`src/rtl/next_piece_fetcher.sv`:
```
// Reads the 3x4 next-piece preview window from grid memory, decodes the piece
// type and translates the occupied preview cells into playfield spawn addresses.
module next_piece_fetcher #(
    parameter logic [7:0] NEXT_PIECE_BASE_ADDR = 8'd240,
    parameter int         GRID_WIDTH           = 10,
    parameter int         SPAWN_ROW            = 0,
    parameter int         SPAWN_COL            = 4
) (
    input  logic       clk,
    input  logic       rst,
    input  logic       start,
    output logic       rd_en,
    output logic [7:0] rd_addr,
    input  logic [7:0] rd_data,
    output logic       busy,
    output logic       done,
    output logic [2:0] piece_type,
    output logic [7:0] cell_addr_1,
    output logic [7:0] cell_addr_2,
    output logic [7:0] cell_addr_3,
    output logic [7:0] cell_addr_4,
    output logic       error,
    output logic [1:0] state_dbg
);

    // Handshake: start is a level sampled only in IDLE; once accepted, busy is
    // high until the single-cycle done pulse, and results hold until the next
    // accepted start. start seen while busy or during done is dropped.
    typedef enum logic [1:0] {
        S_IDLE = 2'd0,
        S_READ = 2'd1,
        S_LAST = 2'd2,
        S_DONE = 2'd3
    } state_t;

    state_t state;
    state_t state_nxt;

    logic [3:0] rd_idx;
    logic [2:0] count;
    logic [7:0] first_q;
    logic [2:0] type_q;
    logic       error_q;
    logic [7:0] slot_q [4];

    logic       cap_en;
    logic [3:0] cap_k;
    logic [7:0] cap_addr;
    logic       slot_we;
    logic [2:0] cnt_nxt;
    logic [7:0] first_nxt;
    logic [2:0] type_nxt;
    logic       err_nxt;
    logic [7:0] type_tmp;

    // Row/col come from compares against multiples of 3; the multiply is by
    // elaboration constants only.
    function automatic logic [7:0] spawn_addr(input logic [3:0] k);
        int row;
        int col;
        int lin;
        if (k < 4'd3) begin
            row = 0;
            col = 32'(k);
        end else if (k < 4'd6) begin
            row = 1;
            col = 32'(k) - 3;
        end else if (k < 4'd9) begin
            row = 2;
            col = 32'(k) - 6;
        end else begin
            row = 3;
            col = 32'(k) - 9;
        end
        lin = (SPAWN_ROW + row) * GRID_WIDTH + SPAWN_COL + col;
        return lin[7:0];
    endfunction

    always_ff @(posedge clk) begin
        if (!rst) begin
            state <= S_IDLE;
        end else begin
            state <= state_nxt;
        end
    end

    always_comb begin
        state_nxt = state;
        case (state)
            S_IDLE: if (start) state_nxt = S_READ;
            S_READ: if (rd_idx == 4'd11) state_nxt = S_LAST;
            S_LAST: state_nxt = S_DONE;
            S_DONE: state_nxt = S_IDLE;
            default: state_nxt = S_IDLE;
        endcase
    end

    always_comb begin
        rd_en     = (state == S_READ);
        rd_addr   = (state == S_READ) ? NEXT_PIECE_BASE_ADDR + {4'd0, rd_idx} : 8'd0;
        busy      = (state == S_READ) || (state == S_LAST);
        done      = (state == S_DONE);
        state_dbg = state;
    end

    // Data for the address issued one cycle earlier arrives now.
    always_comb begin
        cap_en    = ((state == S_READ) && (rd_idx != 4'd0)) || (state == S_LAST);
        cap_k     = (state == S_LAST) ? 4'd11 : rd_idx - 4'd1;
        cap_addr  = spawn_addr(cap_k);
        slot_we   = 1'b0;
        cnt_nxt   = count;
        first_nxt = first_q;
        type_nxt  = type_q;
        err_nxt   = error_q;
        type_tmp  = rd_data - 8'd1;
        if (cap_en && (rd_data != 8'd0)) begin
            if (rd_data > 8'd7) err_nxt = 1'b1;
            if (first_q == 8'd0) begin
                first_nxt = rd_data;
                type_nxt  = type_tmp[2:0];
            end else if (rd_data != first_q) begin
                err_nxt = 1'b1;
            end
            if (count < 3'd4) begin
                slot_we = 1'b1;
                cnt_nxt = count + 3'd1;
            end else begin
                err_nxt = 1'b1;
            end
        end
        if ((state == S_LAST) && (cnt_nxt != 3'd4)) err_nxt = 1'b1;
    end

    always_ff @(posedge clk) begin
        if (!rst || ((state == S_IDLE) && start)) begin
            rd_idx  <= 4'd0;
            count   <= 3'd0;
            first_q <= 8'd0;
            type_q  <= 3'd0;
            error_q <= 1'b0;
            for (int i = 0; i < 4; i++) slot_q[i] <= 8'd0;
        end else begin
            if (state == S_READ) rd_idx <= rd_idx + 4'd1;
            count   <= cnt_nxt;
            first_q <= first_nxt;
            type_q  <= type_nxt;
            error_q <= err_nxt;
            if (slot_we) slot_q[count[1:0]] <= cap_addr;
        end
    end

    assign piece_type  = type_q;
    assign error       = error_q;
    assign cell_addr_1 = slot_q[0];
    assign cell_addr_2 = slot_q[1];
    assign cell_addr_3 = slot_q[2];
    assign cell_addr_4 = slot_q[3];

endmodule

```
`config.mk`:
```
export PLATFORM = asap7
export DESIGN_NAME = next_piece_fetcher
export DESIGN_NICKNAME = d
export VERILOG_FILES = /design/src/rtl/next_piece_fetcher.sv
export SDC_FILE = /design/constraint.sdc
export NUM_CORES = 1
export LEC_CHECK = 0
export BUFFER_PORTS_ARGS = -buffer_cell BUFx2_ASAP7_75t_R
export CORE_MARGIN = 1
export CORE_UTILIZATION = 51
export CORNER = TC
export DETAILED_ROUTE_END_ITERATION = 10
export PLACE_DENSITY_LB_ADDON = 0.12
export SLEW_MARGIN = 5
export SYNTH_ARGS = -nofsm -noshare
export SYNTH_HDL_FRONTEND = slang
export SYNTH_SLANG_ARGS = --single-unit
export TNS_END_PERCENT = 10
```
`constraint.sdc`:
```
# times in ps, capacitances in fF
create_clock -name clk -period 830 [get_ports clk]
set_clock_uncertainty 20 [all_clocks]
set_input_delay 124.5 -clock clk [delete_from_list [all_inputs] [get_ports clk]]
set_output_delay 124.5 -clock clk [all_outputs]
set_load 5 [all_outputs]
```
==> out/qor.yml, run 1 <==
synthTopCellsByArea: "DFFHQNx1 (37%), OA211x2 (7.3%), AO21x1 (6.4%)"
cp_slowest_cell: "DFFHQNx1"
hp-start: "first_q[3]"
worstMarginPinSlew_ps: 133
hold_path_class: "flip-flop to flip-flop"
critPathArrivalTime_ps: 295
ys_seq_elements: 45
die_w_um: 10.3
multi_input_area_um2: 18.1
ant_nets: 0
synth.most_common_cell: "DFFHQNx1"
worstPathCellList: "INVx1, NAND2x1, INVx1, BUFx2"
final_area_um2: 39.5
root_buffer: "BUFx2"
routed_wl_um: 612
crit_required_ps: 686
cts.hold.buffers_added: 0
p_total_uw: 140
worst_setup_path_start_kind: "flip-flop"
via_per_inst: 6.44
drive_above_1_share: 0.399
rsz0062_at_grt: "no"
initial_core_util: 0.527
cts_resized: 0
clock-sinks: 45
place_inst: 373
num_vias: 2452
fin_nets: 331
die_area_um2: 106
place_area_um2: 38.7
die_h_um: 10.3
relSlewSlack: 0.586
power.density_nw_per_um2: 3540
timing.rr.start: "rd_idx[1]"
grt_usage: 0.0708
portBuffers: 51
cts_setup_buffers: 0
route.m4.wl_um: 46
grt_first_pass_wirelength_mm: 1.00
diodes: 0
crit_fanout: 9
route.detailed.drc: 0
clk_latency_ps: 57
clock_path_buffers: 2
period_share: 0.530
status: "complete, no violations"
fillers: 367
regArea_um2: 13.1
yosysTopAreaCell: "DFFHQNx1"
overflow: 0
cts_made_buffers: 5
synth_top_area_share: 0.372
routabilityCongestion: 0.517
fmax_mhz: 2270
fin_tns_setup_ps: 0
placementRows: 30
cp-startpoint: "state_dbg[0]"
syn_area_per_cell_um2: 0.125
dr.pass1.iters: 3
maxSlewViolCount: 0
ys_seq_area_frac: 0.372
ir_worst_vdd_mv: 0.880
fin_crit_ps: 440
syn_inst: 282
crit_top_cell: "INVx1"
synth_area_um2: 35.3
max_cap_viol_count: 0
ys_warn_count: 1
finalHoldViolCount: 0
pre_cts_ws_ps: 444
m3_length_um: 289
hpwl_um: 469
grt_max_degree: 42
synthTopCellsByCount: "DFFHQNx1 (45), INVx1 (38), AO21x1 (26), OA211x2 (22), NAND2x1 (21)"
synth.distinct_cells: 35
core_area_um2: 66.9
area_growth_pct: 11.9
power_leakage_nw: 38.3
htree_levels: 2
ys.flop_type: "DFFHQNx1"
grt_pass1_vias: 2220
io_pins: 60
end_kind: "primary output"
instances_no_fill: 381
fin_ws_ps: 390
path_clk_slew_ps: 42
cpPeakStageDelay_ps: 92
critPathKind: "flip-flop to primary output"
setup_violations: 0
dr.first_iter.drc_count: 66
ys_async_sr_fraction: 0
cts_tree: "done"
wl_m2_um: 258
drt-wirelength-per-cell_um: 1.61
## worst paths after layout
check,cells after the start,to,slack [ps]
worst max-delay path,4,rd_addr[7],390
worst min-delay path,1,first_q[3],39
worst max register to register,5,piece_type[2],492
worst min register to register,1,first_q[3],39
## power breakdown
group / switching, mW / leakage, nW / internal (mW)
clock: 0.0215 / 0.912 / 0.0142
sequential: 0.00284 / 9.88 / 0.0674
combinational: 0.0209 / 27.5 / 0.0130
total: 0.0453 / 38.3 / 0.0946
## routing by layer
layer  vias up  global-route usage  share of wire
M6           0                   0              0
M4          31              0.0254          0.075
M2        1290               0.161           0.42
M1        1006                   -              -
M5           0              0.0199          0.029
M7           -                   0              0
M3         125               0.138           0.47
## sequential cells by signal, indices dropped and copies added, names as in the netlist
signal / count
state_dbg: 2
error: 1
piece_type: 3
count: 3
rd_idx: 4
first_q: 8
slot_q: 24
## cells in the final DEF (no fill, tap or decap), drive strengths merged
cell    instances
OAI21           2
OA31            1
OA21            8
XOR2           10
OR5             1
BUF            58
OA211          22
AO221           2
AOI21           9
DFFHQN         45
NOR2            5
TIELO           8
AO211           2
AO21           26
AO222           1
NAND3           1
OR4             2
AND4            6
AND3           23
OR3             5
NAND2          21
AO32            1
INV            40
OR2             1
AND2           15
NOR3            1
XNOR2           4
AND5            1
## metrics by stage
stage	utilization	hold WS (ps)
2_1_floorplan	-	37.3
3_3_place_gp	0.579	39.9
3_5_place_dp	0.579	40.4
4_1_cts	0.590	39.3
5_1_grt	0.590	40.7
6_report	0.590	38.8
## layout make-up
type / instances / area share
multi-input combinational: 170 / 0.457
timing repair buffer: 51 / 0.0941
clock inverter: 1 / 0.00258
tap: 60 / 0.0443
sequential: 45 / 0.332
clock buffer: 7 / 0.0173
tie: 8 / 0.00886
inverter: 39 / 0.0435
## critical path: cells and delay by family, from the launching register on
family	cells	cell delay, ps
and+or+nand+nor	1	33
DFF	1	92
buffers and inverters	3	112
## cell families (layout without fill, tap and decap cells)
family	after synthesis	count (layout)	share of synthesized area
simple gates	82	82	0.216
compound gates	74	74	0.233
buf+inv	66	98	0.115
flops	45	45	0.372
xor+xnor	14	14	0.0636
other cells	1	8	0.00124
Note: power is estimated with default switching activity, not from simulation.
==> inputs of run 2 (changes only) <==
--- a/config.mk
+++ b/config.mk
@@ -5,6 +5,7 @@
 export SDC_FILE = /design/constraint.sdc
 export NUM_CORES = 1
 export LEC_CHECK = 0
+export ABC_AREA = 1
 export BUFFER_PORTS_ARGS = -buffer_cell BUFx2_ASAP7_75t_R
 export CORE_MARGIN = 1
 export CORE_UTILIZATION = 51
==> constraint.sdc (replaced) <==
# times in ps, capacitances in fF
create_clock -name clk -period 450 [get_ports clk]
set_clock_uncertainty 20 [all_clocks]
set_input_delay 67.5 -clock clk [delete_from_list [all_inputs] [get_ports clk]]
set_output_delay 67.5 -clock clk [all_outputs]
set_load 5 [all_outputs]
==> run 2 against run 1 <==
Against the previous run:
- final cell count up 12%
- die area up 6.2%
- core utilization up 1.6 points
- clock power up 130%
- clock-buffer cell count down 1
- worst setup slack worse by 360 ps
- synthesized cell count up 11%
- first-iteration DRC count down 32%
- via count up 3.4%
- routed wire length up 4.4%
- critical path type is now flip-flop to flip-flop
- largest power group unchanged
==> out/qor.yml, run 2 <==
wl_m2_um: 266  # +3.1%
synth.most_common_cell: "INVx1"
crit_fanout: 12  # +3
route.m4.wl_um: 66  # +43%
ys.flop_type: "DFFHQNx1"
p_comb_frac: 0.325  # +0.082
routed_wl_um: 639  # +4.4%
rsz0062_at_grt: "no"
m3_length_um: 286  # -1.0%
die_area_um2: 113  # +6.2%
syn_inst: 314  # +11%
synthSimpleGateAreaFrac: 0.260  # +0.0443
synth_top_area_share: 0.345  # -0.0268
worst_setup_path_start_kind: "flip-flop"
hpwl_um: 517  # +10%
setup_violations: 0  # unchanged
crit_required_ps: 471  # -214 ps
reg.largest.list: "slot_q x24, first_q x8, rd_idx x4"
placementRows: 31  # +3.3%
die_h_um: 10.6  # +3.1%
synth_comb_area_leader: "simple AND/OR/NAND/NOR gates"
initial_core_util: 0.529  # +0.00186
place_inst: 416  # +12%
fin_crit_ps: 418
relSlewSlack: 0.696  # +0.110
period_share: 0.929
p_int_uw: 200  # +110%
largest_reg_flops: 24  # unchanged
cpPeakStageDelay_ps: 98  # +6 ps
area_growth_pct: 14.6
path_clk_slew_ps: 50  # +8 ps
grt_pass1_vias: 2447  # +10%
power_leakage_nw: 38.0  # -0.85%
ir_worst_vdd_mv: 2.05  # +130%
ys_warn_count: 1  # unchanged
fin_tns_setup_ps: 0  # unchanged
ys_seq_elements: 45  # unchanged
cts_setup_buffers: 0  # unchanged
power.share.clock: 0.256  # about the same
critPathArrivalTime_ps: 439  # +144 ps
max_cap_viol_count: 0  # unchanged
switchingPower_uw: 116  # +160%
p_total_uw: 317  # +130%
drt-wirelength-per-cell_um: 1.50  # -6.4%
drive_above_1_share: 0.314  # -0.0847
status: "complete, no violations"
io_pins: 60  # unchanged
num_vias: 2535  # +3.4%
via_per_inst: 5.96  # -7.3%
synthXorXnorAreaFrac: 0.0422  # -0.0214
largest_register: "slot_q"
cp.buffers_inverters: 1  # -2
clock_path_buffers: 2  # unchanged
ys_seq_area_frac: 0.345  # -0.0268
htree_levels: 2  # unchanged
crit_family: "simple AND/OR/NAND/NOR gates"
core_area_um2: 71.9  # +7.4%
die_w_um: 10.6  # +3.1%
overflow: 0  # unchanged
synthTopCellsByCount: "INVx1 (60), DFFHQNx1 (45), NAND2x1 (27), NOR2x1 (22)"
finalHoldViolCount: 0  # unchanged
root_buffer: "BUFx2"
fin_nets: 373  # +13%
route.detailed.drc: 0  # unchanged
end_kind: "flip-flop"
portBuffers: 51  # unchanged
synthAdderAreaFrac: 0  # unchanged
ys_async_sr_fraction: 0  # unchanged
swShare: 0.368  # +0.0440
ant_nets: 0  # unchanged
yosysTopAreaCell: "DFFHQNx1"
dr.pass1.iters: 2  # -1
synth.distinct_cells: 35  # unchanged
grt_first_pass_wirelength_mm: 1.06  # +6.3%
cp_slowest_cell: "DFFHQNx1"
clk_latency_ps: 58  # about the same
grt_usage: 0.0722  # +0.00140
clock-sinks: 45  # unchanged
final_common_cell: "INVx1"
routabilityCongestion: 0.539  # +4.1%
maxSlewViolCount: 0  # unchanged
crit_top_cell: "OAI21x1"
seqPwrFrac: 0.419  # -0.083
synthTopCellsByArea: "DFFHQNx1 (34%), INVx1 (6.9%), NAND2x1 (6.2%)"
power.density_nw_per_um2: 7260  # +110%
dr.first_iter.drc_count: 45  # -32%
synth_area_um2: 38.0  # +7.8%
fmax_mhz: 2390
hold_path_class: "primary input to flip-flop"
layout_common_cells: "INVx1 (60), BUFx2 (57), DFFHQNx1 (45)"
instances_no_fill: 425  # +12%
worstPathCellList: "NOR2x2, INVx2, OAI21x1, NOR2x1, NOR2x2, OAI21x1, AOI21x1, XOR2x2, NAND2x2, OAI21x1"
worstMarginPinSlew_ps: 97.4  # -35.2 ps
synth_compound_area_frac: 0.225  # -0.00756
diodes: 0  # unchanged
grt_max_degree: 18  # -57%
cts_tree: "done"
cts_made_buffers: 5  # unchanged
critPathKind: "flip-flop to flip-flop"
syn_area_per_cell_um2: 0.121  # -3.2%
-- run 2: cell type report --
| cell class | instances | area, um2 |
|---|---|---|
| tap | 62 | 1.81 |
| tie | 8 | 0.350 |
| fill | 423 | 28.3 |
| timing repair buffer | 53 | 3.88 |
| inverter | 68 | 3.18 |
| multi-input combinational | 181 | 20.0 |
| sequential | 45 | 13.1 |
| clock inverter | 2 | 0.423 |
| clock buffer | 6 | 0.802 |
-- run 2: worst min-delay path, stage by stage --
cell,delay (ps)
BUFx2,20
NOR2x1,16
AOI211x1,12
-- run 2: routing by layer --
| metal | up-vias | global-route usage | share of wire |
|---|---|---|---|
| M7 | - | 0 | 0 |
| M6 | 0 | 0 | 0 |
| M5 | 0 | 0.0188 | 0.030 |
| M4 | 24 | 0.0357 | 0.10 |
| M3 | 112 | 0.139 | 0.45 |
| M2 | 1332 | 0.160 | 0.42 |
| M1 | 1067 | - | - |
-- run 2: through the flow --
step / instance area, um2 / util / hold WS, ps / setup slack [ps]
after floorplan: 38.3 / - / 29.8 / 85.0
after global placement: 42.3 / 0.589 / 31.2 / 44.5
after detailed placement: 42.3 / 0.589 / 31.5 / 40.0
after CTS: 43.6 / 0.607 / 14.0 / 30.9
after global routing: 43.6 / 0.607 / 14.9 / 14.1
final: 43.6 / 0.607 / 15.6 / 32.1
-- run 2: cells by family (layout without fill, tap and decap cells) --
logic type,count (synthesis),in the layout
other,1,8
buffers and inverters,87,129
xor gates and xnor gates,10,10
DFF,45,45
AOI/OAI and AO/OA,75,75
and+or+nand+nor,96,96
-- run 2: what timing repair did --
item / CTS / global route
endpoints found under the setup margin: 0 / 0
resized for setup: 0 / 0
hold endpoints to repair: 2 / 0
hold buffers: 1 / 0
-- run 2: power by group through the flow --
| stage | clock network (mW) | logic (mW) | registers (mW) |
|---|---|---|---|
| 2_1_floorplan | 0 | 0.0964 | 0.136 |
| 3_3_place_gp | 0 | 0.103 | 0.138 |
| 3_5_place_dp | 0 | 0.103 | 0.138 |
| 4_1_cts | 0.0821 | 0.104 | 0.133 |
| 5_1_grt | 0.0853 | 0.108 | 0.133 |
| 6_report | 0.0810 | 0.103 | 0.133 |
-- run 2: path summary, 6_finish.rpt --
kind                              startpoint            to  slack [ps]  depth (start not counted)
worst max-delay path            state_dbg[1]  slot_q[0][2]          32                         10
worst min-delay path              rd_data[0]    first_q[0]          16                          3
worst max register to register  state_dbg[1]  slot_q[0][2]          32                         10
worst min register to register  slot_q[2][0]  slot_q[2][0]          30                          1
==> inputs of run 3 (changes only) <==
--- a/config.mk
+++ b/config.mk
@@ -8,7 +8,7 @@
 export ABC_AREA = 1
 export BUFFER_PORTS_ARGS = -buffer_cell BUFx2_ASAP7_75t_R
 export CORE_MARGIN = 1
-export CORE_UTILIZATION = 51
+export CORE_UTILIZATION = 55
 export CORNER = TC
 export DETAILED_ROUTE_END_ITERATION = 10
 export PLACE_DENSITY_LB_ADDON = 0.12
==> constraint.sdc (replaced) <==
# times in ps, capacitances in fF
create_clock -name clk -period 450 [get_ports clk]
set_clock_uncertainty 20 [all_clocks]
set_input_delay 90 -clock clk [delete_from_list [all_inputs] [get_ports clk]]
set_output_delay 90 -clock clk [all_outputs]
set_load 5 [all_outputs]
==> run 3 against run 2 <==
Against the previous run:
- sequential cell count stayed put
- design area is 0.30% lower
- critical path depth stayed put
- sequential share of layout area is 0.091 points higher
- combinational power hardly changed
- clock-buffer cell count stayed put
- hold slack better by 9.3 ps
- sequential power hardly changed
- die area is 5.9% lower
- critical endpoint is now slot_q[1][2]
- non-clock buffer count is 1 lower
- highest routed layer unchanged
- routed wire length is 2.2% lower
==> out/qor.yml, run 3 (synthesis gave the netlist of run 2 again) <==
grt_pass1_vias: 2470  # +0.94%
grt_first_pass_wirelength_mm: 1.09  # +2.4%
final_area_um2: 43.5  # -0.30%
crit_required_ps: 471  # about the same
via_per_inst: 5.90  # -1.2%
ir_worst_vdd_mv: 2.00  # -2.8%
htree_levels: 2  # unchanged
initial_core_util: 0.568  # +0.0391
instances_no_fill: 422  # -0.71%
cts_setup_buffers: 0  # unchanged
max_cap_viol_count: 0  # unchanged
crit_fanout: 12  # unchanged
pre_cts_ws_ps: 37.4  # -2.62 ps
crit_family: "simple AND/OR/NAND/NOR gates"
cts_resized: 0  # unchanged
regArea_um2: 13.1  # unchanged
layout_common_cells: "INVx1 (60), BUFx2 (56), DFFHQNx1 (45)"
diodes: 0  # unchanged
critPathArrivalTime_ps: 443  # +4 ps
period_share: 0.938  # +0.00900
overflow: 0  # unchanged
clk_latency_ps: 58  # about the same
setup_violations: 0  # unchanged
worstPathCellList: "NOR2x2, INVx2, OAI21x1, NOR2x1, NOR2x2, OAI21x1, AOI21x1, XOR2x2, NAND2x2, OAI21x1"
finalHoldViolCount: 0  # unchanged
die_h_um: 10.3  # -3.0%
dr.first_iter.drc_count: 56  # +24%
core_area_um2: 66.9  # -6.9%
multi_input_area_um2: 20.0  # unchanged
worstHoldPathCells: 2  # -1
cts_made_buffers: 5  # unchanged
routed_wl_um: 625  # -2.2%
hold_path_class: "primary input to flip-flop"
rsz0062_at_grt: "no"
rr_worst_depth: 10  # unchanged
path_clk_slew_ps: 44  # -5 ps
placementRows: 30  # -3.2%
cts_tree: "done"
final_core_util: 0.650  # +0.0429
reg2reg_to: "slot_q[1][2]"
grt_max_degree: 18  # unchanged
fin_ws_ps: 28.1  # -4.05 ps
fillers: 386  # -8.7%
hpwl_um: 517  # about the same
ant_nets: 0  # unchanged
final_common_cell: "INVx1"
route.detailed.drc: 0  # unchanged
critPathKind: "flip-flop to flip-flop"
crit_top_cell: "OAI21x1"
cp_slowest_cell: "DFFHQNx1"
cpPeakStageDelay_ps: 98  # about the same
routabilityCongestion: 0.535  # -0.61%
die_area_um2: 106  # -5.9%
place_inst: 414  # -0.48%
place_area_um2: 42.3  # -0.14%
hp-start: "rst"
p_total_uw: 316  # -0.34%
worstMarginPinSlew_ps: 99.9  # +2.45 ps
fin_nets: 372  # -0.27%
maxSlewViolCount: 0  # unchanged
root_buffer: "BUFx2"
holdWs_ps: 24.9  # +9.33 ps
largest_register: "slot_q"
portBuffers: 51  # unchanged
dr.pass1.iters: 3  # +1
cp.buffers_inverters: 1  # unchanged
cts.hold.buffers_added: 0  # -1
num_vias: 2488  # -1.9%
die_w_um: 10.3  # -3.0%
fmax_mhz: 2370  # -0.96%
reg.largest.list: "slot_q x24, first_q x8, rd_idx x4"
end_kind: "flip-flop"
status: "complete, no violations"
power.density_nw_per_um2: 7260  # about the same
worst_setup_path_start_kind: "flip-flop"
drt-wirelength-per-cell_um: 1.48  # -1.5%
grt_usage: 0.0757  # +0.00344
io_pins: 60  # unchanged
power_leakage_nw: 37.9  # -0.18%
clock-sinks: 45  # unchanged
drive_above_1_share: 0.312  # -0.00189
largest_reg_flops: 24  # unchanged
fin_tns_setup_ps: 0  # unchanged
timing.rr.start: "state_dbg[1]"
r2r_slack_ps: 28  # -4 ps
clock_path_buffers: 2  # unchanged
fin_crit_ps: 422  # +4.05 ps
relSlewSlack: 0.688  # -0.00767
hold_end: "state_dbg[1]"
area_growth_pct: 14.3
[run 3: worst register-to-register path: cells and delay by family, from the launching register on]
family	cells	stage delay, ps
AND/OR/NAND/NOR	4	120
flip-flops	1	98
AO/OA/AOI/OAI	4	91
XOR/XNOR	1	41
buffers and inverters	1	35
[run 3: worst max-delay path by stage]
stage	to	cells after the start	from	slack [ps]
after detailed placement	slot_q[1][2]	10	state_dbg[1]	37
final	slot_q[1][2]	10	state_dbg[1]	28
after floorplan	slot_q[1][2]	11	state_dbg[0]	85
after global placement	slot_q[1][2]	10	state_dbg[1]	44
after CTS	slot_q[1][2]	10	state_dbg[1]	29
after global routing	slot_q[0][2]	10	state_dbg[1]	12
[run 3: final cells by class]
cell class / instances / area share
clock buffer: 6 / 0.0184
sequential: 45 / 0.302
tap: 60 / 0.0402
timing repair buffer: 52 / 0.0875
inverter: 68 / 0.0731
clock inverter: 2 / 0.00973
tie: 8 / 0.00805
multi-input combinational: 181 / 0.461
[run 3: per-layer routing]
metal	part of all wire	vias up	wire [um]	global-route usage
M7	0	-	0	0
M6	0	0	0	0
M5	0.024	0	15	0.0175
M4	0.080	24	50	0.0296
M3	0.48	100	297	0.151
M2	0.42	1300	261	0.168
M1	-	1064	-	-
[run 3: report_power, final]
part           internal, mW  switching [mW]
clock                0.0366          0.0435
combinational        0.0373          0.0653
sequential            0.126         0.00659
total                 0.200           0.115
